This run uses the ASAP7 PDK with modified .lib files. The gates' delay, capacitance and power values were changed, so the results differ from those of the original ASAP7. The other PDK files (.lef, .gds, wire RC) are unchanged.

===== config.mk =====
export PLATFORM = asap7
export DESIGN_NAME = mole_game_core
export DESIGN_NICKNAME = d
export VERILOG_FILES = /design/src/rtl/mole_game_core.sv
export SDC_FILE = /design/constraint.sdc
export NUM_CORES = 1
export LEC_CHECK = 0
export ABC_AREA = 1
export BUFFER_PORTS_ARGS = -buffer_cell BUFx4_ASAP7_75t_R
export CELL_PAD_IN_SITES_DETAIL_PLACEMENT = 1
export CELL_PAD_IN_SITES_GLOBAL_PLACEMENT = 2
export CORE_ASPECT_RATIO = 1.75
export CORE_MARGIN = 1
export CORE_UTILIZATION = 44
export CORNER = TC
export DETAILED_ROUTE_END_ITERATION = 6
export PLACE_DENSITY = 0.89
export SYNTH_ARGS = -nofsm -noshare
export SYNTH_HDL_FRONTEND = slang
export SYNTH_SLANG_ARGS = --single-unit
export TC_NLDM_LIB_FILES = /design/modified/asap7sc7p5t_AO_RVT_TT_nldm_211120.lib /design/modified/asap7sc7p5t_INVBUF_RVT_TT_nldm_220122.lib /design/modified/asap7sc7p5t_OA_RVT_TT_nldm_211120.lib /design/modified/asap7sc7p5t_SIMPLE_RVT_TT_nldm_211120.lib /design/modified/asap7sc7p5t_SEQ_RVT_TT_nldm_220123.lib

===== constraint.sdc =====
# times in ps, capacitances in fF
create_clock -name clk -period 1360 [get_ports clk]
set_input_delay 272 -clock clk [delete_from_list [all_inputs] [get_ports clk]]
set_output_delay 272 -clock clk [all_outputs]
set_load 5 [all_outputs]

===== src/rtl/mole_game_core.sv =====
// mole_game_core: parametrised whack-a-mole game engine.
// Sits between the keypad controller (one-hot key pulses, start level) and the
// LED / 7-segment controller (one-hot lit hole, remaining seconds, score).
// A game runs for GAME_SECONDS one-second ticks. Moles appear after a blank gap
// at a pseudo-random hole and escape after a lifetime that halves per level.
// Optional build macro HIGH_SCORE_EN adds output 'best': the highest final score
// since the last reset.

module mole_game_core #(
   parameter int N_HOLES      = 16,
   parameter int SCORE_W      = 5,
   parameter int TIME_W       = 6,
   parameter int GAME_SECONDS = 60,
   parameter int TICK_DIV     = 50000000,
   parameter int MOLE_CYCLES  = 50000000,
   parameter int GAP_CYCLES   = 5000000,
   parameter int LEVEL_STEP   = 4,
   parameter int MAX_LEVEL    = 3,
   parameter int PENALTY      = 1
) (
   input  logic               clk,
   input  logic               rst,
   input  logic [N_HOLES-1:0] key,
   input  logic               start,
   output logic [N_HOLES-1:0] position,
   output logic [TIME_W-1:0]  cnttime,
   output logic [SCORE_W-1:0] score,
   output logic [1:0]         level,
   output logic               playing,
   output logic               game_over,
   output logic               hit,
   output logic               miss
`ifdef HIGH_SCORE_EN
   ,
   output logic [SCORE_W-1:0] best
`endif
);

   localparam int IDX_W   = (N_HOLES > 1) ? $clog2(N_HOLES) : 1;
   localparam int PRESC_W = (TICK_DIV > 1) ? $clog2(TICK_DIV) : 1;
   localparam int LIFE_W  = $clog2(MOLE_CYCLES + 1);
   localparam int GAP_W   = (GAP_CYCLES > 0) ? $clog2(GAP_CYCLES + 1) : 1;

   localparam logic [TIME_W-1:0]  GAME_T    = TIME_W'(GAME_SECONDS);
   localparam logic [PRESC_W-1:0] PRESC_TOP = PRESC_W'(TICK_DIV - 1);
   localparam logic [LIFE_W-1:0]  MOLE_L    = LIFE_W'(MOLE_CYCLES);
   localparam logic [GAP_W-1:0]   GAP_L     = GAP_W'(GAP_CYCLES);
   localparam logic [SCORE_W-1:0] STEP_S    = SCORE_W'(LEVEL_STEP);
   localparam logic [SCORE_W-1:0] MAXL_S    = SCORE_W'(MAX_LEVEL);
   localparam logic [1:0]         MAXL_2    = 2'(MAX_LEVEL);
   localparam logic [15:0]        N_16      = 16'(N_HOLES);
   localparam logic [IDX_W-1:0]   LAST_IDX  = IDX_W'(N_HOLES - 1);
   localparam logic [15:0]        LFSR_SEED = 16'hACE1;

   typedef enum logic [1:0] {
      S_IDLE = 2'd0,
      S_PLAY = 2'd1,
      S_OVER = 2'd2
   } state_t;

   state_t               state_q, state_d;
   logic [15:0]          lfsr_q, lfsr_d;
   logic                 start_q;
   logic [PRESC_W-1:0]   presc_q, presc_d;
   logic [TIME_W-1:0]    time_q, time_d;
   logic [SCORE_W-1:0]   score_q, score_d;
   logic [1:0]           level_q, level_d;
   logic [N_HOLES-1:0]   pos_q, pos_d;
   logic [GAP_W-1:0]     gap_q, gap_d;
   logic [LIFE_W-1:0]    life_q, life_d;
   logic [IDX_W-1:0]     prev_q, prev_d;
   logic                 prev_vld_q, prev_vld_d;
   logic                 hit_q, hit_d;
   logic                 miss_q, miss_d;
`ifdef HIGH_SCORE_EN
   logic [SCORE_W-1:0]   best_q, best_d;
`endif

   logic                 start_rise;
   logic                 tick;
   logic                 game_end;
   logic                 lfsr_fb;
   logic [IDX_W-1:0]     rnd_idx;
   logic [IDX_W-1:0]     next_idx;
   logic [IDX_W-1:0]     sel_idx;
   logic [N_HOLES-1:0]   spawn_hot;
   logic [SCORE_W-1:0]   score_div;
   logic [1:0]           lvl_calc;
   logic [LIFE_W-1:0]    life_load;

   // Shared decode: start edge, second tick, last tick of the game.
   assign start_rise = start & ~start_q;
   assign tick       = (presc_q == PRESC_TOP);
   assign game_end   = (state_q == S_PLAY) && tick && (time_q <= TIME_W'(1));

   // Fibonacci LFSR taps 16,14,13,11 (bit numbering 1..16 -> 15,13,12,10).
   assign lfsr_fb = lfsr_q[15] ^ lfsr_q[13] ^ lfsr_q[12] ^ lfsr_q[10];

   // Hole choice: LFSR modulo hole count, bumped by one if it repeats the last hole.
   assign rnd_idx  = IDX_W'(lfsr_q % N_16);
   assign next_idx = (rnd_idx == LAST_IDX) ? '0 : rnd_idx + IDX_W'(1);
   assign sel_idx  = (prev_vld_q && (rnd_idx == prev_q)) ? next_idx : rnd_idx;

   generate
      for (genvar gi = 0; gi < N_HOLES; gi++) begin : g_hot
         assign spawn_hot[gi] = (sel_idx == IDX_W'(gi));
      end
   endgenerate

   // Level follows score with one cycle of lag; lifetime uses the current level.
   assign score_div = score_q / STEP_S;
   assign lvl_calc  = (score_div >= MAXL_S) ? MAXL_2 : score_div[1:0];
   assign life_load = MOLE_L >> level_q;

   // State register.
   always_ff @(posedge clk or negedge rst) begin
      if (!rst) begin
         state_q <= S_IDLE;
      end else begin
         state_q <= state_d;
      end
   end

   // Next-state logic: start edge enters play, last second tick ends it.
   always_comb begin
      state_d = state_q;
      case (state_q)
         S_IDLE:  if (start_rise) state_d = S_PLAY;
         S_PLAY:  if (game_end)   state_d = S_OVER;
         S_OVER:  if (start_rise) state_d = S_PLAY;
         default: state_d = S_IDLE;
      endcase
   end

   // State-decoded status outputs.
   always_comb begin
      playing   = (state_q == S_PLAY);
      game_over = (state_q == S_OVER);
   end

   // Game datapath next-state: timer, gap/mole phases, scoring and pulses.
   always_comb begin
      lfsr_d     = {lfsr_q[14:0], lfsr_fb};
      presc_d    = presc_q;
      time_d     = time_q;
      score_d    = score_q;
      level_d    = lvl_calc;
      pos_d      = pos_q;
      gap_d      = gap_q;
      life_d     = life_q;
      prev_d     = prev_q;
      prev_vld_d = prev_vld_q;
      hit_d      = 1'b0;
      miss_d     = 1'b0;
`ifdef HIGH_SCORE_EN
      best_d     = best_q;
`endif
      case (state_q)
         S_IDLE, S_OVER: begin
            pos_d = '0;
            if (state_q == S_OVER) time_d = '0;
            if (start_rise) begin
               presc_d = '0;
               time_d  = GAME_T;
               score_d = '0;
               level_d = '0;
               gap_d   = GAP_L;
            end
         end
         S_PLAY: begin
            if (tick) begin
               presc_d = '0;
               time_d  = time_q - TIME_W'(1);
            end else begin
               presc_d = presc_q + PRESC_W'(1);
            end

            if (pos_q == '0) begin
               // Blank gap: keys are ignored; spawn when the gap runs out.
               if (gap_q <= GAP_W'(1)) begin
                  pos_d      = spawn_hot;
                  life_d     = life_load;
                  prev_d     = sel_idx;
                  prev_vld_d = 1'b1;
               end else begin
                  gap_d = gap_q - GAP_W'(1);
               end
            end else if (key == pos_q) begin
               // Correct hit beats a simultaneous expiry.
               hit_d = 1'b1;
               if (score_q != '1) score_d = score_q + SCORE_W'(1);
               pos_d = '0;
               gap_d = GAP_L;
            end else begin
               if (key != '0) begin
                  miss_d = 1'b1;
                  if ((PENALTY != 0) && (score_q != '0)) score_d = score_q - SCORE_W'(1);
               end
               if (life_q <= LIFE_W'(1)) begin
                  miss_d = 1'b1;
                  pos_d  = '0;
                  gap_d  = GAP_L;
               end else begin
                  life_d = life_q - LIFE_W'(1);
               end
            end

            if (game_end) begin
               // A mole that would spawn on the final edge is never shown,
               // so it must not count as the previous hole either.
               time_d     = '0;
               pos_d      = '0;
               prev_d     = prev_q;
               prev_vld_d = prev_vld_q;
`ifdef HIGH_SCORE_EN
               best_d     = (score_d > best_q) ? score_d : best_q;
`endif
            end
         end
         default: ;
      endcase
   end

   // Datapath registers with asynchronous reset to idle values.
   always_ff @(posedge clk or negedge rst) begin
      if (!rst) begin
         lfsr_q     <= LFSR_SEED;
         start_q    <= 1'b0;
         presc_q    <= '0;
         time_q     <= GAME_T;
         score_q    <= '0;
         level_q    <= '0;
         pos_q      <= '0;
         gap_q      <= GAP_L;
         life_q     <= '0;
         prev_q     <= '0;
         prev_vld_q <= 1'b0;
         hit_q      <= 1'b0;
         miss_q     <= 1'b0;
`ifdef HIGH_SCORE_EN
         best_q     <= '0;
`endif
      end else begin
         lfsr_q     <= lfsr_d;
         start_q    <= start;
         presc_q    <= presc_d;
         time_q     <= time_d;
         score_q    <= score_d;
         level_q    <= level_d;
         pos_q      <= pos_d;
         gap_q      <= gap_d;
         life_q     <= life_d;
         prev_q     <= prev_d;
         prev_vld_q <= prev_vld_d;
         hit_q      <= hit_d;
         miss_q     <= miss_d;
`ifdef HIGH_SCORE_EN
         best_q     <= best_d;
`endif
      end
   end

   assign position = pos_q;
   assign cnttime  = time_q;
   assign score    = score_q;
   assign level    = level_q;
   assign hit      = hit_q;
   assign miss     = miss_q;
`ifdef HIGH_SCORE_EN
   assign best     = best_q;
`endif

endmodule


===== asap7_excerpts/config.mk =====
# From asap7/config.mk (excerpt)
# The design's config.mk overrides what is set with ?=.
export DONT_USE_CELLS          = *x1p*_ASAP7* *xp*_ASAP7*
export DONT_USE_CELLS          += SDF* ICG*
export MIN_ROUTING_LAYER       ?= M2
export MIN_CLK_ROUTING_LAYER   ?= M4
export MAX_ROUTING_LAYER       ?= M7

===== asap7_excerpts/tech.lef =====
# From asap7/lef/asap7_tech_1x_201209.lef (excerpt)
LAYER M2
  TYPE ROUTING ;
  DIRECTION HORIZONTAL ;
  WIDTH 0.018 ;
  PITCH 0.045 0.036 ;
END M2
LAYER M3
  TYPE ROUTING ;
  DIRECTION VERTICAL ;
  PITCH 0.036 ;
  WIDTH 0.018 ;
END M3
LAYER M4
  TYPE ROUTING ;
  DIRECTION HORIZONTAL ;
  PITCH 0.048 ;
  WIDTH 0.024 ;
END M4
LAYER M5
  TYPE ROUTING ;
  DIRECTION VERTICAL ;
  PITCH 0.048 ;
  WIDTH 0.024 ;
END M5
LAYER M6
  TYPE ROUTING ;
  DIRECTION HORIZONTAL ;
  PITCH 0.064 ;
  WIDTH 0.032 ;
END M6
LAYER M7
  TYPE ROUTING ;
  DIRECTION VERTICAL ;
  PITCH 0.064 ;
  WIDTH 0.032 ;
  TYPE ROUTING ;
  DIRECTION VERTICAL ;
END M7
# From asap7/lef/asap7sc7p5t_28_R_1x_220121a.lef (excerpt)
SITE asap7sc7p5t
  CLASS CORE ;
  SIZE 0.054 BY 0.270 ;
END asap7sc7p5t

===== asap7_excerpts/setRC.tcl =====
# From asap7/setRC.tcl (excerpt)
# kohm/um and fF/um, for estimates until the routed wires are extracted.
set_layer_rc -layer M2 -resistance 4.62311E-02 -capacitance 1.84542E-01
set_layer_rc -layer M3 -resistance 3.63251E-02 -capacitance 1.53955E-01
set_layer_rc -layer M4 -resistance 2.03083E-02 -capacitance 1.89434E-01
set_layer_rc -layer M5 -resistance 1.93005E-02 -capacitance 1.71593E-01
set_layer_rc -layer M6 -resistance 1.18619E-02 -capacitance 1.76146E-01
set_layer_rc -layer M7 -resistance 1.25311E-02 -capacitance 1.47030E-01
set_wire_rc -signal -resistance 3.23151E-02 -capacitance 1.73323E-01
set_wire_rc -clock -resistance 5.13971E-02 -capacitance 1.44549E-01

===== asap7_excerpts/modified/cells.lib =====
/* modified .lib: these are not the original PDK's values */
/* Excerpt of the modified library that the flow read. It holds, for a selection of cell families,
   the type with the most instances after synthesis of the first run. It also covers part of the
   worst setup path after synthesis of the first run. Delay tables are given for some arcs of that
   path, cut to the rows and columns near its slews and loads. Where several tables fit an arc's
   edges, the slowest sets its delay; tables that set no delay on this path are left out. The other
   tables are samples, cut to their first index points. Units and nominal conditions, the same in
   each file, are given once. Other cells, attributes and tables are omitted. */
/* /design/modified/asap7sc7p5t_AO_RVT_TT_nldm_211120.lib (modified) */
library (asap7sc7p5t_AO_RVT_TT_nldm_211120) {
  delay_model : table_lookup;
  capacitive_load_unit (1,ff);
  leakage_power_unit : "1pW";
  time_unit : "1ps";
  voltage_unit : "1V";
  nom_voltage : 0.7;
  lu_table_template (delay_template_7x7_x1) {
    variable_1 : input_net_transition;
    variable_2 : total_output_net_capacitance;
  }
  cell (AO21x1_ASAP7_75t_R) {
    area : 0.08748;
    leakage_power () {
      value : 101.92;
    }
    pin (Y) {
      direction : output;
      function : "(A1 * A2) + (B)";
      timing () {
        related_pin : "A1";
        timing_sense : positive_unate;
        timing_type : combinational;
        cell_rise (delay_template_7x7_x1) {
          index_1 ("5, 10, 20");
          index_2 ("0.72, 1.44");
          values ( \
            "16.3236, 19.5276", \
            "17.4083, 20.6107", \
            "19.4007, 22.6064" \
          );
        }
      }
    }
    pin (A1) {
      direction : input;
      capacitance : 0.822917;
    }
    pin (A2) {
      direction : input;
      capacitance : 0.84363;
    }
    pin (B) {
      direction : input;
      capacitance : 0.844691;
    }
  }
}
/* /design/modified/asap7sc7p5t_INVBUF_RVT_TT_nldm_220122.lib (modified) */
library (asap7sc7p5t_INVBUF_RVT_TT_nldm_211120) {
  lu_table_template (delay_template_7x7_x1) {
    variable_1 : input_net_transition;
    variable_2 : total_output_net_capacitance;
  }
  cell (BUFx2_ASAP7_75t_R) {
    area : 0.0729;
    leakage_power () {
      value : 109.141;
    }
    pin (Y) {
      direction : output;
      function : "A";
    }
    pin (A) {
      direction : input;
      capacitance : 0.673192;
    }
  }
  cell (BUFx6f_ASAP7_75t_R) {
    area : 0.1458;
    pin (Y) {
      direction : output;
      function : "A";
      timing () {
        related_pin : "A";
        timing_sense : positive_unate;
        timing_type : combinational;
        cell_rise (delay_template_7x7_x1) {
          index_1 ("40, 80, 160");
          index_2 ("11.52, 23.04");
          values ( \
            "51.6242, 64.7101", \
            "63.0846, 76.1873", \
            "78.533, 91.6794" \
          );
        }
      }
    }
    pin (A) {
      direction : input;
      capacitance : 1.51562;
    }
  }
  cell (INVx1_ASAP7_75t_R) {
    area : 0.04374;
    leakage_power () {
      value : 47.0661;
    }
    pin (Y) {
      direction : output;
      function : "!A";
      timing () {
        related_pin : "A";
        timing_sense : negative_unate;
        timing_type : combinational;
        cell_rise (delay_template_7x7_x1) {
          index_1 ("5, 10");
          index_2 ("0.72, 1.44");
          values ( \
            "11.604, 16.5333", \
            "14.6149, 19.5147" \
          );
        }
      }
    }
    pin (A) {
      direction : input;
      capacitance : 0.929892;
    }
  }
}
/* /design/modified/asap7sc7p5t_OA_RVT_TT_nldm_211120.lib (modified) */
library (asap7sc7p5t_OA_RVT_TT_nldm_211120) {
  lu_table_template (delay_template_7x7_x1) {
    variable_1 : input_net_transition;
    variable_2 : total_output_net_capacitance;
  }
  power_lut_template (power_template_7x7_x1) {
    variable_1 : input_transition_time;
    variable_2 : total_output_net_capacitance;
  }
  cell (OAI21x1_ASAP7_75t_R) {
    area : 0.11664;
    leakage_power () {
      value : 137.283;
    }
    pin (Y) {
      direction : output;
      function : "(!A1 * !A2) + (!B)";
      timing () {
        related_pin : "A1";
        timing_sense : negative_unate;
        timing_type : combinational;
        cell_rise (delay_template_7x7_x1) {
          index_1 ("10, 20, 40");
          index_2 ("0.72, 1.44, 2.88, 5.76, 11.52");
          values ( \
            "13.1519, 16.347, 22.6645, 35.0429, 59.8408", \
            "16.6447, 20.0055, 26.3451, 38.7073, 63.3961", \
            "21.6373, 26.0733, 33.6241, 46.2898, 70.7562" \
          );
        }
      }
      timing () {
        related_pin : "B";
        timing_sense : negative_unate;
        timing_type : combinational;
        when : "(!A1 * A2)";
        cell_fall (delay_template_7x7_x1) {
          index_1 ("20, 40");
          index_2 ("1.44, 2.88");
          values ( \
            "16.657, 21.504", \
            "21.5823, 27.8194" \
          );
        }
      }
      internal_power () {
        related_pin : "B";
        when : "(!A1 * A2)";
        rise_power (power_template_7x7_x1) {
          index_1 ("5, 10");
          index_2 ("0.72, 1.44, 2.88");
          values ( \
            "0.20401, 0.206201, 0.209722", \
            "0.198067, 0.202036, 0.203478" \
          );
        }
      }
    }
    pin (A1) {
      direction : input;
      capacitance : 1.22364;
    }
    pin (A2) {
      direction : input;
      capacitance : 1.04775;
    }
    pin (B) {
      direction : input;
      capacitance : 1.37576;
    }
  }
}
/* /design/modified/asap7sc7p5t_SIMPLE_RVT_TT_nldm_211120.lib (modified) */
library (asap7sc7p5t_SIMPLE_RVT_TT_nldm_211120) {
  lu_table_template (delay_template_7x7_x1) {
    variable_1 : input_net_transition;
    variable_2 : total_output_net_capacitance;
  }
  power_lut_template (power_template_7x7_x1) {
    variable_1 : input_transition_time;
    variable_2 : total_output_net_capacitance;
  }
  cell (AND2x2_ASAP7_75t_R) {
    area : 0.08748;
    leakage_power () {
      value : 154.28;
    }
    pin (Y) {
      direction : output;
      function : "(A * B)";
      timing () {
        related_pin : "A";
        timing_sense : positive_unate;
        timing_type : combinational;
        cell_rise (delay_template_7x7_x1) {
          index_1 ("5, 10, 20");
          index_2 ("1.44, 2.88");
          values ( \
            "19.033, 22.5426", \
            "20.2194, 23.7184", \
            "22.4805, 25.9736" \
          );
        }
      }
    }
    pin (A) {
      direction : input;
      capacitance : 0.700823;
    }
    pin (B) {
      direction : input;
      capacitance : 0.763167;
    }
  }
  cell (FAx1_ASAP7_75t_R) {
    area : 0.20412;
    leakage_power () {
      value : 222.798;
    }
    pin (CON) {
      direction : output;
      function : "(!A * !B) + (!A * !CI) + (!B * !CI)";
      timing () {
        related_pin : "A";
        timing_sense : negative_unate;
        timing_type : combinational;
        cell_rise (delay_template_7x7_x1) {
          index_1 ("5, 10");
          index_2 ("0.72, 1.44, 2.88");
          values ( \
            "26.6181, 34.4265, 49.9577", \
            "28.8353, 36.7182, 52.2304" \
          );
        }
      }
    }
    pin (SN) {
      direction : output;
      function : "(A * B * !CI) + (A * !B * CI) + (!A * B * CI) + (!A * !B * !CI)";
    }
    pin (A) {
      direction : input;
      capacitance : 2.57601;
    }
    pin (B) {
      direction : input;
      capacitance : 2.81536;
    }
    pin (CI) {
      direction : input;
      capacitance : 2.10719;
    }
  }
  cell (NAND2x1_ASAP7_75t_R) {
    area : 0.08748;
    leakage_power () {
      value : 57.4784;
    }
    pin (Y) {
      direction : output;
      function : "(!A) + (!B)";
    }
    pin (A) {
      direction : input;
      capacitance : 1.0793;
    }
    pin (B) {
      direction : input;
      capacitance : 1.07946;
    }
  }
  cell (NAND2x2_ASAP7_75t_R) {
    area : 0.1458;
    pin (Y) {
      direction : output;
      function : "(!A) + (!B)";
      timing () {
        related_pin : "B";
        timing_sense : negative_unate;
        timing_type : combinational;
        cell_rise (delay_template_7x7_x1) {
          index_1 ("20, 40, 80");
          index_2 ("1.44, 2.88, 5.76");
          values ( \
            "13.9888, 17.5961, 23.7135", \
            "18.7047, 23.5523, 31.2854", \
            "25.4047, 32.1337, 42.5459" \
          );
        }
      }
    }
    pin (A) {
      direction : input;
      capacitance : 2.09503;
    }
    pin (B) {
      direction : input;
      capacitance : 2.22308;
    }
  }
  cell (NOR2x1_ASAP7_75t_R) {
    area : 0.08748;
    leakage_power () {
      value : 82.0628;
    }
    pin (Y) {
      direction : output;
      function : "(!A * !B)";
      timing () {
        related_pin : "A";
        timing_sense : negative_unate;
        timing_type : combinational;
        cell_fall (delay_template_7x7_x1) {
          index_1 ("20, 40");
          index_2 ("1.44, 2.88");
          values ( \
            "14.7841, 19.1675", \
            "19.7909, 25.2585" \
          );
        }
      }
      timing () {
        related_pin : "B";
        timing_sense : negative_unate;
        timing_type : combinational;
        cell_fall (delay_template_7x7_x1) {
          index_1 ("10, 20");
          index_2 ("0.72, 1.44, 2.88, 5.76");
          values ( \
            "8.1548, 10.3875, 14.8003, 23.2008", \
            "10.5139, 13.3507, 17.8803, 26.3691" \
          );
        }
      }
      internal_power () {
        related_pin : "B";
        rise_power (power_template_7x7_x1) {
          index_1 ("5, 10, 20");
          index_2 ("0.72, 1.44, 2.88");
          values ( \
            "0.136849, 0.139531, 0.141458", \
            "0.13251, 0.136637, 0.137782", \
            "0.129531, 0.13173, 0.134173" \
          );
        }
      }
    }
    pin (A) {
      direction : input;
      capacitance : 1.08147;
    }
    pin (B) {
      direction : input;
      capacitance : 1.09855;
    }
  }
  cell (OR4x1_ASAP7_75t_R) {
    area : 0.10206;
    leakage_power () {
      value : 116.363;
    }
    pin (Y) {
      direction : output;
      function : "(A) + (B) + (C) + (D)";
      timing () {
        related_pin : "A";
        timing_sense : positive_unate;
        timing_type : combinational;
        cell_rise (delay_template_7x7_x1) {
          index_1 ("5, 10, 20");
          index_2 ("0.72, 1.44, 2.88");
          values ( \
            "22.5392, 27.6589, 37.3833", \
            "25.3696, 30.4651, 40.1986", \
            "30.2375, 35.336, 45.0822" \
          );
        }
      }
    }
    pin (A) {
      direction : input;
      capacitance : 0.625984;
    }
    pin (B) {
      direction : input;
      capacitance : 0.579448;
    }
    pin (C) {
      direction : input;
      capacitance : 0.575166;
    }
    pin (D) {
      direction : input;
      capacitance : 0.595594;
    }
  }
  cell (TIEHIx1_ASAP7_75t_R) {
    area : 0.04374;
    leakage_power () {
      value : 0.543636;
    }
    pin (H) {
      direction : output;
      function : "1";
    }
  }
  cell (XOR2x2_ASAP7_75t_R) {
    area : 0.16038;
    leakage_power () {
      value : 198.615;
    }
    pin (Y) {
      direction : output;
      function : "(A * !B) + (!A * B)";
      timing () {
        related_pin : "A";
        timing_sense : positive_unate;
        timing_type : combinational;
        when : "!B";
        cell_rise (delay_template_7x7_x1) {
          index_1 ("5, 10");
          index_2 ("1.44, 2.88");
          values ( \
            "31.8043, 37.1982", \
            "33.4698, 38.86" \
          );
        }
      }
    }
    pin (A) {
      direction : input;
      capacitance : 1.05896;
    }
    pin (B) {
      direction : input;
      capacitance : 1.11784;
    }
  }
}
/* /design/modified/asap7sc7p5t_SEQ_RVT_TT_nldm_220123.lib (modified) */
library (asap7sc7p5t_SEQ_RVT_TT_nldm_220123) {
  lu_table_template (delay_template_7x7) {
    variable_1 : input_net_transition;
    variable_2 : total_output_net_capacitance;
  }
  power_lut_template (passive_power_template_7x1) {
    variable_1 : input_transition_time;
  }
  cell (DFFASRHQNx1_ASAP7_75t_R) {
    area : 0.37908;
    leakage_power () {
      value : 311.639;
    }
    pin (QN) {
      direction : output;
      function : "IQN";
      timing () {
        related_pin : "CLK";
        timing_sense : non_unate;
        timing_type : rising_edge;
        cell_rise (delay_template_7x7) {
          index_1 ("5, 10");
          index_2 ("0.72, 1.44");
          values ( \
            "90.2634, 99.3918", \
            "93.2988, 102.424" \
          );
        }
      }
    }
    pin (CLK) {
      direction : input;
      capacitance : 0.509189;
      internal_power () {
        when : "(!D * !RESETN * !SETN * !QN)";
        rise_power (passive_power_template_7x1) {
          index_1 ("5, 10");
          values ( \
            "0.154868, 0.153183" \
          );
        }
      }
    }
    pin (D) {
      direction : input;
      capacitance : 0.617847;
    }
    pin (RESETN) {
      direction : input;
      capacitance : 0.813769;
    }
    pin (SETN) {
      direction : input;
      capacitance : 1.1874;
    }
    ff (IQN,IQNN) {
      clear : "!SETN";
      clocked_on : "CLK";
      next_state : "!D";
      preset : "!RESETN";
    }
  }
}

The following results are with the modified .lib, not the original.
* Cells and area after synthesis of the first run, for the excerpt's cell types
** Instances and area
- NOR2x1 :: number 132, area 11.547 µm²
- DFFASRHQNx1 :: number 130, area 49.280 µm²
- INVx1 :: number 106, area 4.636 µm²
- AO21x1 :: number 97, area 8.486 µm²
- NAND2x1 :: number 94, area 8.223 µm²
- OAI21x1 :: number 86, area 10.031 µm²
- AND2x2 :: number 68, area 5.949 µm²
- XOR2x2 :: number 22, area 3.528 µm²
- BUFx2 :: number 12, area 0.875 µm²
- NAND2x2 :: number 8, area 1.166 µm²
- BUFx6f :: number 6, area 0.875 µm²
- OR4x1 :: number 4, area 0.408 µm²
- FAx1 :: number 1, area 0.204 µm²
- TIEHIx1 :: number 1, area 0.044 µm²
- types not in the excerpt (23) :: number 188, area 21.680 µm²
- all cells :: number 955, area 126.933 µm²

* Slew, load and delay along the worst setup path after synthesis of the first run
No wires, ideal clock.
** Launch
- Kind :: input -> register
- Arrival at the input port :: 272.0 ps
** Arcs
- INVx1 :: pins A -> Y, edges fall -> rise, input slew 0.0 ps, load capacitance 1.10 fF, arc delay 11.2 ps, arrival at the output 283.2 ps
- NOR2x1 :: pins B -> Y, edges rise -> fall, input slew 18.8 ps, load capacitance 2.29 fF, arc delay 15.7 ps, arrival at the output 298.9 ps
- OAI21x1 :: pins A1 -> Y, edges fall -> rise, input slew 38.6 ps, load capacitance 1.04 fF, arc delay 23.2 ps, arrival at the output 322.1 ps
- NOR2x1 :: pins A -> Y, edges rise -> fall, input slew 26.7 ps, load capacitance 2.22 fF, arc delay 19.0 ps, arrival at the output 341.1 ps
- NAND2x2 :: pins B -> Y, edges fall -> rise, input slew 21.3 ps, load capacitance 4.68 fF, arc delay 21.9 ps, arrival at the output 363.0 ps
- NOR2x2 :: pins B -> Y, edges rise -> fall, input slew 29.7 ps, load capacitance 12.82 fF, arc delay 31.5 ps, arrival at the output 394.6 ps
- NAND2x2 :: pins B -> Y, edges fall -> rise, input slew 45.6 ps, load capacitance 2.47 fF, arc delay 23.3 ps, arrival at the output 417.9 ps
- OAI21x1 :: pins B -> Y, edges rise -> fall, input slew 26.2 ps, load capacitance 2.29 fF, arc delay 21.3 ps, arrival at the output 439.2 ps
- OAI21x1 :: pins A1 -> Y, edges fall -> rise, input slew 26.4 ps, load capacitance 9.50 fF, arc delay 57.1 ps, arrival at the output 496.3 ps
- BUFx6f :: pins A -> Y, edges rise -> rise, input slew 98.2 ps, load capacitance 14.21 fF, arc delay 69.7 ps, arrival at the output 565.9 ps
- NAND2x1 :: pins B -> Y, edges rise -> fall, input slew 44.5 ps, load capacitance 1.38 fF, arc delay 17.7 ps, arrival at the output 583.6 ps
- OAI21x1 :: pins B -> Y, edges fall -> rise, input slew 26.9 ps, load capacitance 0.62 fF, arc delay 12.0 ps, arrival at the output 595.7 ps
** At the end point
- Arrival :: 595.7 ps
- Data required time :: 1310.6 ps
- Path slack :: 714.9 ps

The following results are with the modified .lib, not the original.
==> results of run 1 <==
[synthesized netlist by cell type, drive strengths merged]
| library cell | number |
|---|---|
| OA21 | 13 |
| AND4 | 21 |
| DFFASRHQN | 130 |
| AND2 | 69 |
| XNOR2 | 7 |
| NOR3 | 8 |
| TIEHI | 1 |
| OA22 | 1 |
| OA211 | 4 |
| OR4 | 4 |
| NOR2 | 137 |
| AO21 | 98 |
| AOI22 | 8 |
| BUF | 22 |
| OAI21 | 86 |
| AND3 | 55 |
| FA | 1 |
| AOI211 | 4 |
| NAND3 | 17 |
| OAI22 | 4 |
| INV | 112 |
| XOR2 | 22 |
| AOI21 | 21 |
| AND5 | 2 |
| AO32 | 3 |
| NAND2 | 102 |
| OR3 | 3 |
[worst register-to-register path, delay by kind of cell (launching register included)]
family	cells	stage delay, ps
flip-flops	1	162
AND/OR/NAND/NOR	4	242
AO/OA/AOI/OAI	2	81
buffers and inverters	2	179
[metal layers]
| metal | global-route usage (%) | vias to the layer above | wire [um] |
|---|---|---|---|
| M6 | 0 | 0 | 0 |
| M7 | 0 | - | 0 |
| M1 | - | 3379 | - |
| M5 | 2.58 | 0 | 55 |
| M4 | 1.68 | 42 | 114 |
| M3 | 22.6 | 266 | 1590 |
| M2 | 17.5 | 4974 | 910 |
[cell families (layout without fill, tap and decap cells)]
| logic type | count (synthesis) | in the layout | share of synthesized area [%] |
|---|---|---|---|
| simple gates | 418 | 418 | 31.3 |
| compound gates | 242 | 242 | 20.3 |
| buf+inv | 134 | 199 | 5.67 |
| flops | 130 | 130 | 38.8 |
| xor+xnor | 29 | 29 | 3.66 |
| fa+ha+maj | 1 | 1 | 0.161 |
| other cells | 1 | 130 | 0.0345 |
[worst max path at each step]
stage / startpoint / endpoint / slack, ps / cells past startpoint
final: state_q[1] / playing / 565 / 3
after global routing: state_q[1] / playing / 547 / 3
after CTS: state_q[1] / playing / 562 / 3
after detailed placement: key[11] / life_q[25] / 597 / 13
after global placement: key[11] / life_q[25] / 597 / 13
after floorplan: key[7] / position[15] / 715 / 12
[cell usage in the layout (no fill, tap or decap), drive strengths merged]
cell type and instances:
AND2 69, AND3 55, AND4 21, AND5 2, AO21 98, AO32 3
AOI21 21, AOI211 4, AOI22 8, BUF 79, DFFASRHQN 130, FA 1
INV 120, NAND2 102, NAND3 17, NOR2 137, NOR3 8, OA21 13
OA211 4, OA22 1, OAI21 86, OAI22 4, OR3 3, OR4 4
TIEHI 130, XNOR2 7, XOR2 22
[power groups by stage]
stage	combinational, mW	sequential, mW	clock [mW]
2_1_floorplan	0.00525	0.0469	0
3_3_place_gp	0.0102	0.0469	0
3_5_place_dp	0.0103	0.0469	0
4_1_cts	0.0103	0.0454	0.164
5_1_grt	0.0111	0.0454	0.168
6_report	0.0104	0.0454	0.162
[flip-flops by register name, summed over array words and instances, names as in the netlist]
register,cells
life_q,26
presc_q,26
gap_q,23
lfsr_q,16
position,16
cnttime,6
score,5
prev_q,4
level,2
state_q,2
hit,1
miss,1
prev_vld_q,1
start_q,1
[per-stage QoR]
| stage | worst slack, ps | instances | util, % | instance area (um2) |
|---|---|---|---|---|
| after floorplan | 715 | 1084 | - | 133 |
| after global placement | 597 | 1281 | 49.7 | 141 |
| after detailed placement | 597 | 1281 | 49.7 | 141 |
| after CTS | 562 | 1313 | 52.4 | 148 |
| after global routing | 547 | 1313 | 52.4 | 148 |
| final | 565 | 1313 | 52.4 | 148 |
[layout make-up]
type / instances / area [um2]
fillers: 1989 / 135
multi-input cells: 690 / 70.4
flip-flops and latches: 130 / 49.3
clock buffers: 24 / 7.01
repair buffers: 55 / 5.69
tie cells: 130 / 5.69
inverters: 112 / 5.09
well taps: 164 / 4.78
clock inverters: 8 / 0.539
==> results by group, run 1 <==
Min path
  • Hold Path Depth: 1
  • Min-Delay Path Class: reg2reg
  • Worst Hold Path EP: lfsr_q[10]
  • Min-Delay Startpoint: lfsr_q[9]

Global routing
  • Number of global-route vias before repair: 8630
  • Largest net degree at the start of global routing: 84
  • First-pass GRT wire length: 4310 um
  • GRT overflow: 0
  • GRT Util Overall: 9.26%

Route
  • Vias: 8661
  • # DRC: 0
  • Vias/cell: 6.60
  • WL final: 2670 um
  • Iter 0 DRT Violations: 159
  • Antenna Nets Post-Route: 0
  • DR WL/cell: 2.03 um
  • Drt pass-1 iters: 2

Synth
  • Seq/Total Area, Yosys: 38.8%
  • Syn Std Cell Area: 127 um2
  • Mapped Cells: 955
  • Top-area cell type share of the netlist area: 38.8%
  • Post-synthesis register bit count: 130
  • Yosys top cell by area: DFFASRHQNx1
  • Area contributors post-synth: DFFASRHQNx1 39%, NOR2x1 9.1%, OAI21x1 7.9%, AO21x1 6.7%, NAND2x1 6.5%
  • Yosys warns: 1
  • Distinct cell type count after synthesis: 37
  • Syn avg cell area: 0.133 um2

Floorplan
  • Row cnt: 82
  • I/O pins: 52
  • Die area: 363 um2
  • Die W: 14.8 um
  • Core ar.: 283 um2
  • Die H: 24.5 um
  • Initial Utilization: 44.8%

Setup path
  • Worst setup SP type: register
  • Worst R2R Start: position[10]
  • RR Endpoint: gap_q[9]
  • Crit path buffers/inverters: 2
  • Crit-path cells: INVx1 -> NOR2x1 -> BUFx4
  • R2r setup slk: 656 ps
  • Cell family with most CP delay: buffers and inverters
  • Worst r2r path cells: 8
  • Critical path data arrival time: 523 ps
  • Max incr delay on CP: 121 ps
  • CP max FO: 19
  • Worst setup EP type: primary output
  • Req. time, crit path: 1088 ps
  • WS Path Type: reg2out
  • Critical path's slowest cell: DFFASRHQNx1

Clock tree
  • Post-CTS sizing: 0
  • CTS root buf: BUFx8
  • H-tree levels: 4
  • CTS tree: built
  • CTS buffer count: 17
  • Clock Sinks: 130
  • Post-CTS Setup Bufs: 0
  • Worst-path clk slew: 23 ps
  • Worst skew pair latency: 151 ps
  • Post-CTS Hold Fix Bufs: 0
  • Clk buf depth: 2

Placement
  • Port bufs: 51
  • GPL Wtd Cong: 0.584
  • Final HPWL DP: 2010 um

Power and ir drop
  • Clk network pwr share: 74.4%
  • Net Sw Frac: 32.3%
  • Psw: 0.0704 mW
  • Combinational share of power: 4.8%
  • Power Density: 1470 mW/mm2
  • Pint: 0.147 mW
  • Leak pwr: 123 nW
  • Design Power: 0.218 mW
  • VDD IR max: 0.000934 V
  • Flop pwr share: 20.9%

Timing
  • Worst rel slew slack: 16.8%
  • Tcrit/Tclk final: 58.4%
  • Setup_tns: 0 ps
  • RSZ-0062 raised after global routing: no
  • Slew of the pin with the lowest slew margin: 266 ps
  • Post-route minimum period: 795 ps
  • Hold slack: 85.7 ps
  • Final Skew: 11.0 ps
  • Final setup vio count: 0
  • Maximum clock rate: 1260 MHz
  • Fin. Hold Viols: 0
  • Max-slew violation count: 0

Layout
  • Antenna diode count: 0
  • Share of layout cells above drive strength 1: 19.7%
  • Fin nets: 1156
  • Area growth syn-to-layout: 17.0%

Run
  • Max_cap viols: 0

Run status
  • Status: finished, final reports clean
(Power assumes the default switching activity.)
==> inputs of run 2 (changes only) <==
- CORE_UTILIZATION: 44 -> 38
- PLACE_DENSITY: 0.89 -> 0.82
- clock period: 1360 -> 650 ps (I/O delays scaled with it)
The following results are with the modified .lib, not the original.
==> run 2 against run 1 <==
Flip-flop and latch count unchanged. Total power increased by 120%. Sequential share of layout area decreased by 0.82 points. Critical path depth increased by 1. Sequential power increased by 110%. Die area increased by 14%. Cell area increased by 2.5%. Utilization decreased by 6.4 points. Via count increased by 2.1%. Critical path type unchanged. Highest routed layer unchanged.
==> results by group, run 2 (synthesis results as in run 1) <==
Run status
  • Status: finished, final reports clean

Timing
  • Tcrit/Tclk final: 95.5%
  • Post-route minimum period: 621 ps
  • Setup_tns: 0 ps
  • Max-slew violation count: 0
  • Slew of the pin with the lowest slew margin: 237 ps
  • RSZ-0062 raised after global routing: no
  • Maximum clock rate: 1610 MHz
  • Setup WS post-layout: 29.1 ps
  • Final Skew: 11.1 ps
  • Final setup vio count: 0
  • Worst rel slew slack: 26.0%
  • Fin. Hold Viols: 0

Placement
  • Placed insts: 1324
  • Pre-CTS setup slack: 65.2 ps
  • Final HPWL DP: 2120 um
  • GPL Wtd Cong: 0.554
  • Port bufs: 51

Route
  • Vias: 8843
  • Drt pass-1 iters: 3
  • # DRC: 0
  • WL final: 2730 um
  • Iter 0 DRT Violations: 131
  • Vias/cell: 6.51
  • DR WL/cell: 2.01 um
  • Antenna Nets Post-Route: 0

Power and ir drop
  • Psw: 0.155 mW
  • Power Density: 3120 mW/mm2
  • Combinational share of power: 4.6%
  • Leak pwr: 129 nW
  • Clk network pwr share: 75.4%
  • Net Sw Frac: 32.7%
  • Flop pwr share: 20.0%
  • Pint: 0.319 mW
  • VDD IR max: 0.00195 V

Setup path
  • CP max FO: 18
  • Critical path's slowest cell: DFFASRHQNx1
  • Crit-path cells: INVx1 -> NOR2x1 -> BUFx6f -> BUFx4
  • Crit path buffers/inverters: 3
  • WS Path Type: reg2out
  • Worst R2R Start: gap_q[0]
  • Cell family with most CP delay: buffers and inverters
  • Req. time, crit path: 520 ps
  • Worst setup EP type: primary output
  • Worst setup SP type: register
  • Worst r2r path cells: 11
  • R2r setup slk: 62 ps
  • Critical path data arrival time: 491 ps
  • Max incr delay on CP: 121 ps
  • RR Endpoint: gap_q[15]

Global routing
  • First-pass GRT wire length: 4370 um
  • Number of global-route vias before repair: 8927
  • GRT overflow: 0
  • Largest net degree at the start of global routing: 76
  • GRT Util Overall: 8.33%

Layout
  • FILL cells: 2205
  • Final non-filler cell total: 1358
  • Top Registers: life_q: 26 flops, presc_q: 26 flops, gap_q: 23 flops
  • Commonest non-fill, non-tap cells in the layout: 132 x NOR2x1, 130 x DFFASRHQNx1, 130 x TIEHIx1
  • Finished Core Util: 46.0%
  • Fin nets: 1187
  • Area growth syn-to-layout: 20.0%
  • Share of layout cells above drive strength 1: 21.8%
  • Most common cell after layout, fill and taps aside: NOR2x1
  • Antenna diode count: 0

Floorplan
  • Die H: 26.2 um
  • I/O pins: 52
  • Row cnt: 89
  • Die W: 15.8 um
  • Initial Utilization: 38.4%
  • Die area: 414 um2
  • Core ar.: 331 um2

Clock tree
  • Clk buf depth: 2
  • Worst-path clk slew: 24 ps
  • H-tree levels: 4
  • Clock Sinks: 130
  • Post-CTS Setup Bufs: 0
  • CTS root buf: BUFx8
  • Worst skew pair latency: 152 ps
  • CTS buffer count: 17
  • CTS tree: built

Min path
  • Min-Delay Path Class: in2async

Run
  • Max_cap viols: 0
[run 2: cell count changes in the layout (fill, tap and decap cells not counted), moves of 2 or more]
| cell | delta |
|---|---|
| BUFx8 | -2 |
| BUFx3 | +24 |
| BUFx6f | +5 |
| INVx3 | +4 |
| INVx2 | -4 |
[run 2: routing by layer]
layer / global-route usage [%] / wire length, um / share of wire [%] / vias to the layer above
M7: 0 / 0 / 0 / -
M6: 0 / 0 / 0 / 0
M5: 2.41 / 63 / 2.3 / 0
M4: 1.35 / 81 / 3.0 / 47
M3: 20.7 / 1650 / 61 / 195
M2: 15.3 / 929 / 34 / 5160
M1: - / - / - / 3441
[run 2: power groups by stage]
stage / registers (mW) / logic, mW / clock network (mW)
final: 0.0950 / 0.0219 / 0.358
after global routing: 0.0950 / 0.0235 / 0.370
after CTS: 0.0950 / 0.0219 / 0.361
after detailed placement: 0.0982 / 0.0216 / 0
after global placement: 0.0982 / 0.0215 / 0
after floorplan: 0.0982 / 0.0109 / 0
[run 2: worst max-delay path by stage]
stage | slack, ps | to | depth (start not counted) | start
floorplan | 85 | position[15] | 12 | position[10]
global placement | 71 | gap_q[4] | 11 | key[11]
detailed placement | 65 | gap_q[4] | 11 | gap_q[0]
CTS | 25 | playing | 4 | state_q[1]
global route | 11 | score[1] | 2 | score[1]
finish | 29 | playing | 4 | state_q[1]
[run 2: cell type report]
class                      count  area, um2  share of cell area [%]
sequential                   130       49.3                    32.4
clock buffer                  23       7.23                    4.75
tap                          178       5.19                    3.41
clock inverter                 9      0.700                   0.460
multi-input combinational    690       70.4                    46.3
inverter                     112       5.09                    3.34
tie                          130       5.69                    3.73
timing repair buffer          86       8.66                    5.69
[run 2: metrics by stage]
step / power (mW) / cell area, um2 / hold slack, ps
final: 0.475 / 152 / 9.10
after global routing: 0.489 / 152 / 6.33
after CTS: 0.478 / 152 / 11.1
after detailed placement: 0.120 / 144 / 93.8
after global placement: 0.120 / 144 / 92.5
after floorplan: 0.109 / 133 / 83.1
[run 2: timing repair]
action,CTS,global route
hold endpoints to repair,41,0
resized for setup,0,0
hold buffers,2,0
==> inputs of run 3 (changes only) <==
- GPL_TIMING_DRIVEN: not set -> 0
The following results are with the modified .lib, not the original.
==> run 3 against run 2 <==
First-iteration DRC count is 61% higher. Clock power hardly changed. Cell area about the same. Global-route usage increased by 0.076 points. Critical path type unchanged. Total power grew 0.54%. Setup slack worse by 7.4 ps.
==> results by group, run 3 (synthesis results as in run 1) <==
Clock tree
  • Clock Sinks: 130
  • CTS tree: built
  • Clk buf depth: 2
  • Worst-path clk slew: 25 ps
  • Worst skew pair latency: 154 ps
  • CTS root buf: BUFx8
  • CTS buffer count: 17
  • Post-CTS Setup Bufs: 0
  • H-tree levels: 4

Setup path
  • Worst R2R Start: state_q[1]
  • Critical path data arrival time: 498 ps
  • Worst setup SP type: register
  • Crit path buffers/inverters: 2
  • Critical path's slowest cell: DFFASRHQNx1
  • CP max FO: 6
  • Worst setup EP type: primary output
  • Req. time, crit path: 520 ps
  • Critical path origin: level[0]
  • Max incr delay on CP: 152 ps
  • Cell family with most CP delay: buffers and inverters
  • WS Path Type: reg2out
  • Crit-path cells: INVx1 -> BUFx4

Floorplan
  • Row cnt: 89
  • Core ar.: 331 um2
  • Initial Utilization: 38.4%
  • I/O pins: 52
  • Die area: 414 um2
  • Die H: 26.2 um
  • Die W: 15.8 um

Layout
  • Most common cell after layout, fill and taps aside: NOR2x1
  • Area growth syn-to-layout: 19.8%
  • Share of layout cells above drive strength 1: 21.2%
  • Commonest non-fill, non-tap cells in the layout: 131 x NOR2x1, 130 x DFFASRHQNx1, 130 x TIEHIx1
  • Antenna diode count: 0
  • Fin nets: 1179
  • Top Registers: life_q: 26 flops, presc_q: 26 flops, gap_q: 23 flops

Placement
  • GPL Wtd Cong: 0.563
  • Pre-CTS setup slack: 51.4 ps
  • Final HPWL DP: 2140 um
  • Port bufs: 51

Route
  • Antenna Nets Post-Route: 0
  • DR WL/cell: 2.03 um
  • Iter 0 DRT Violations: 211
  • Vias/cell: 6.45
  • Vias: 8714
  • WL final: 2740 um
  • Drt pass-1 iters: 4
  • # DRC: 0

Min path
  • Min-Delay Path Class: in2reg
  • Min-Delay Startpoint: start

Timing
  • Slew of the pin with the lowest slew margin: 183 ps
  • Max-slew violation count: 0
  • Hold slack: 24.5 ps
  • Setup_tns: 0 ps
  • Maximum clock rate: 1590 MHz
  • Fin. Hold Viols: 0
  • RSZ-0062 raised after global routing: no
  • Worst rel slew slack: 42.7%
  • Setup WS post-layout: 21.7 ps
  • Tcrit/Tclk final: 96.7%
  • Post-route minimum period: 628 ps
  • Final setup vio count: 0
  • Final Skew: 12.3 ps

Global routing
  • Number of global-route vias before repair: 8769
  • GRT Util Overall: 8.40%
  • Largest net degree at the start of global routing: 59
  • GRT overflow: 0
  • First-pass GRT wire length: 4410 um

Power and ir drop
  • Power Density: 3140 mW/mm2
  • Leak pwr: 128 nW
  • Design Power: 0.477 mW
  • VDD IR max: 0.00253 V

Run
  • Max_cap viols: 0

Run status
  • Status: finished, final reports clean
run 3: cell count changes in the layout (fill, tap and decap cells not counted):
cell,previous run,this run
AO21x1,96,97
AO21x2,2,1
INVx2,5,4
INVx1,105,106
BUFx24,3,5
BUFx4f,0,1
NOR2x2,5,6
NOR2x1,132,131
BUFx3,27,3
BUFx2,2,15
run 3: power breakdown:
group | total, mW | leakage, nW | internal [mW] | switching [mW]
logic | 0.0233 | 93.5 | 0.00610 | 0.0171
registers | 0.0950 | 24.4 | 0.0949 | 0.0000728
clock network | 0.359 | 9.90 | 0.220 | 0.139
total | 0.477 | 128 | 0.321 | 0.156
run 3: metrics by stage:
step	area, um2	instances	util [%]
2_1_floorplan	133	1084	-
5_1_grt	152	1350	46.0
6_report	152	1350	46.0
4_1_cts	152	1350	46.0
3_5_place_dp	144	1315	43.5
3_3_place_gp	143	1313	43.2
run 3: what timing repair did:
item / 4_1_cts / 5_1_grt
endpoints found under the setup margin: 1 / 0
hold buffers: 4 / 0
endpoints found under the hold margin: 25 / 0
resized for setup: 1 / 0
run 3: worst paths after layout:
path / to / slack [ps] / cells after the start
worst max-delay path: level[0] / 22 / 2
worst min-delay path: start_q / 25 / 2
worst max register to register: life_q[24] / 53 / 9
worst min register to register: lfsr_q[15] / 81 / 1
max in group asynchronous: cnttime[4] / 439 / 4
min in group asynchronous: life_q[8] / 25 / 3
run 3: worst reg2reg max path: cells and delay by family, from the launching register on:
kind	cells	stage delay [ps]
compound gates	2	65
simple gates	4	166
flops	1	121
buf+inv	3	204
run 3: layout make-up:
cell class	count	area, um2
fillers	2186	179
multi-input cells	690	70.5
flip-flops and latches	130	49.3
clock buffers	23	7.23
repair buffers	57	6.44
tie cells	130	5.69
well taps	178	5.19
inverters	112	5.07
plain buffers	21	2.06
clock inverters	9	0.700
run 3: layer usage:
metal  vias up  global-route usage [%]  routed length (um)
M2        5005                    15.7                 925
M6           0                       0                   0
M3         228                    20.7                1660
M7           -                       0                   0
M4          56                    1.57                 101
M1        3425                       -                   -
M5           0                    2.16                  59
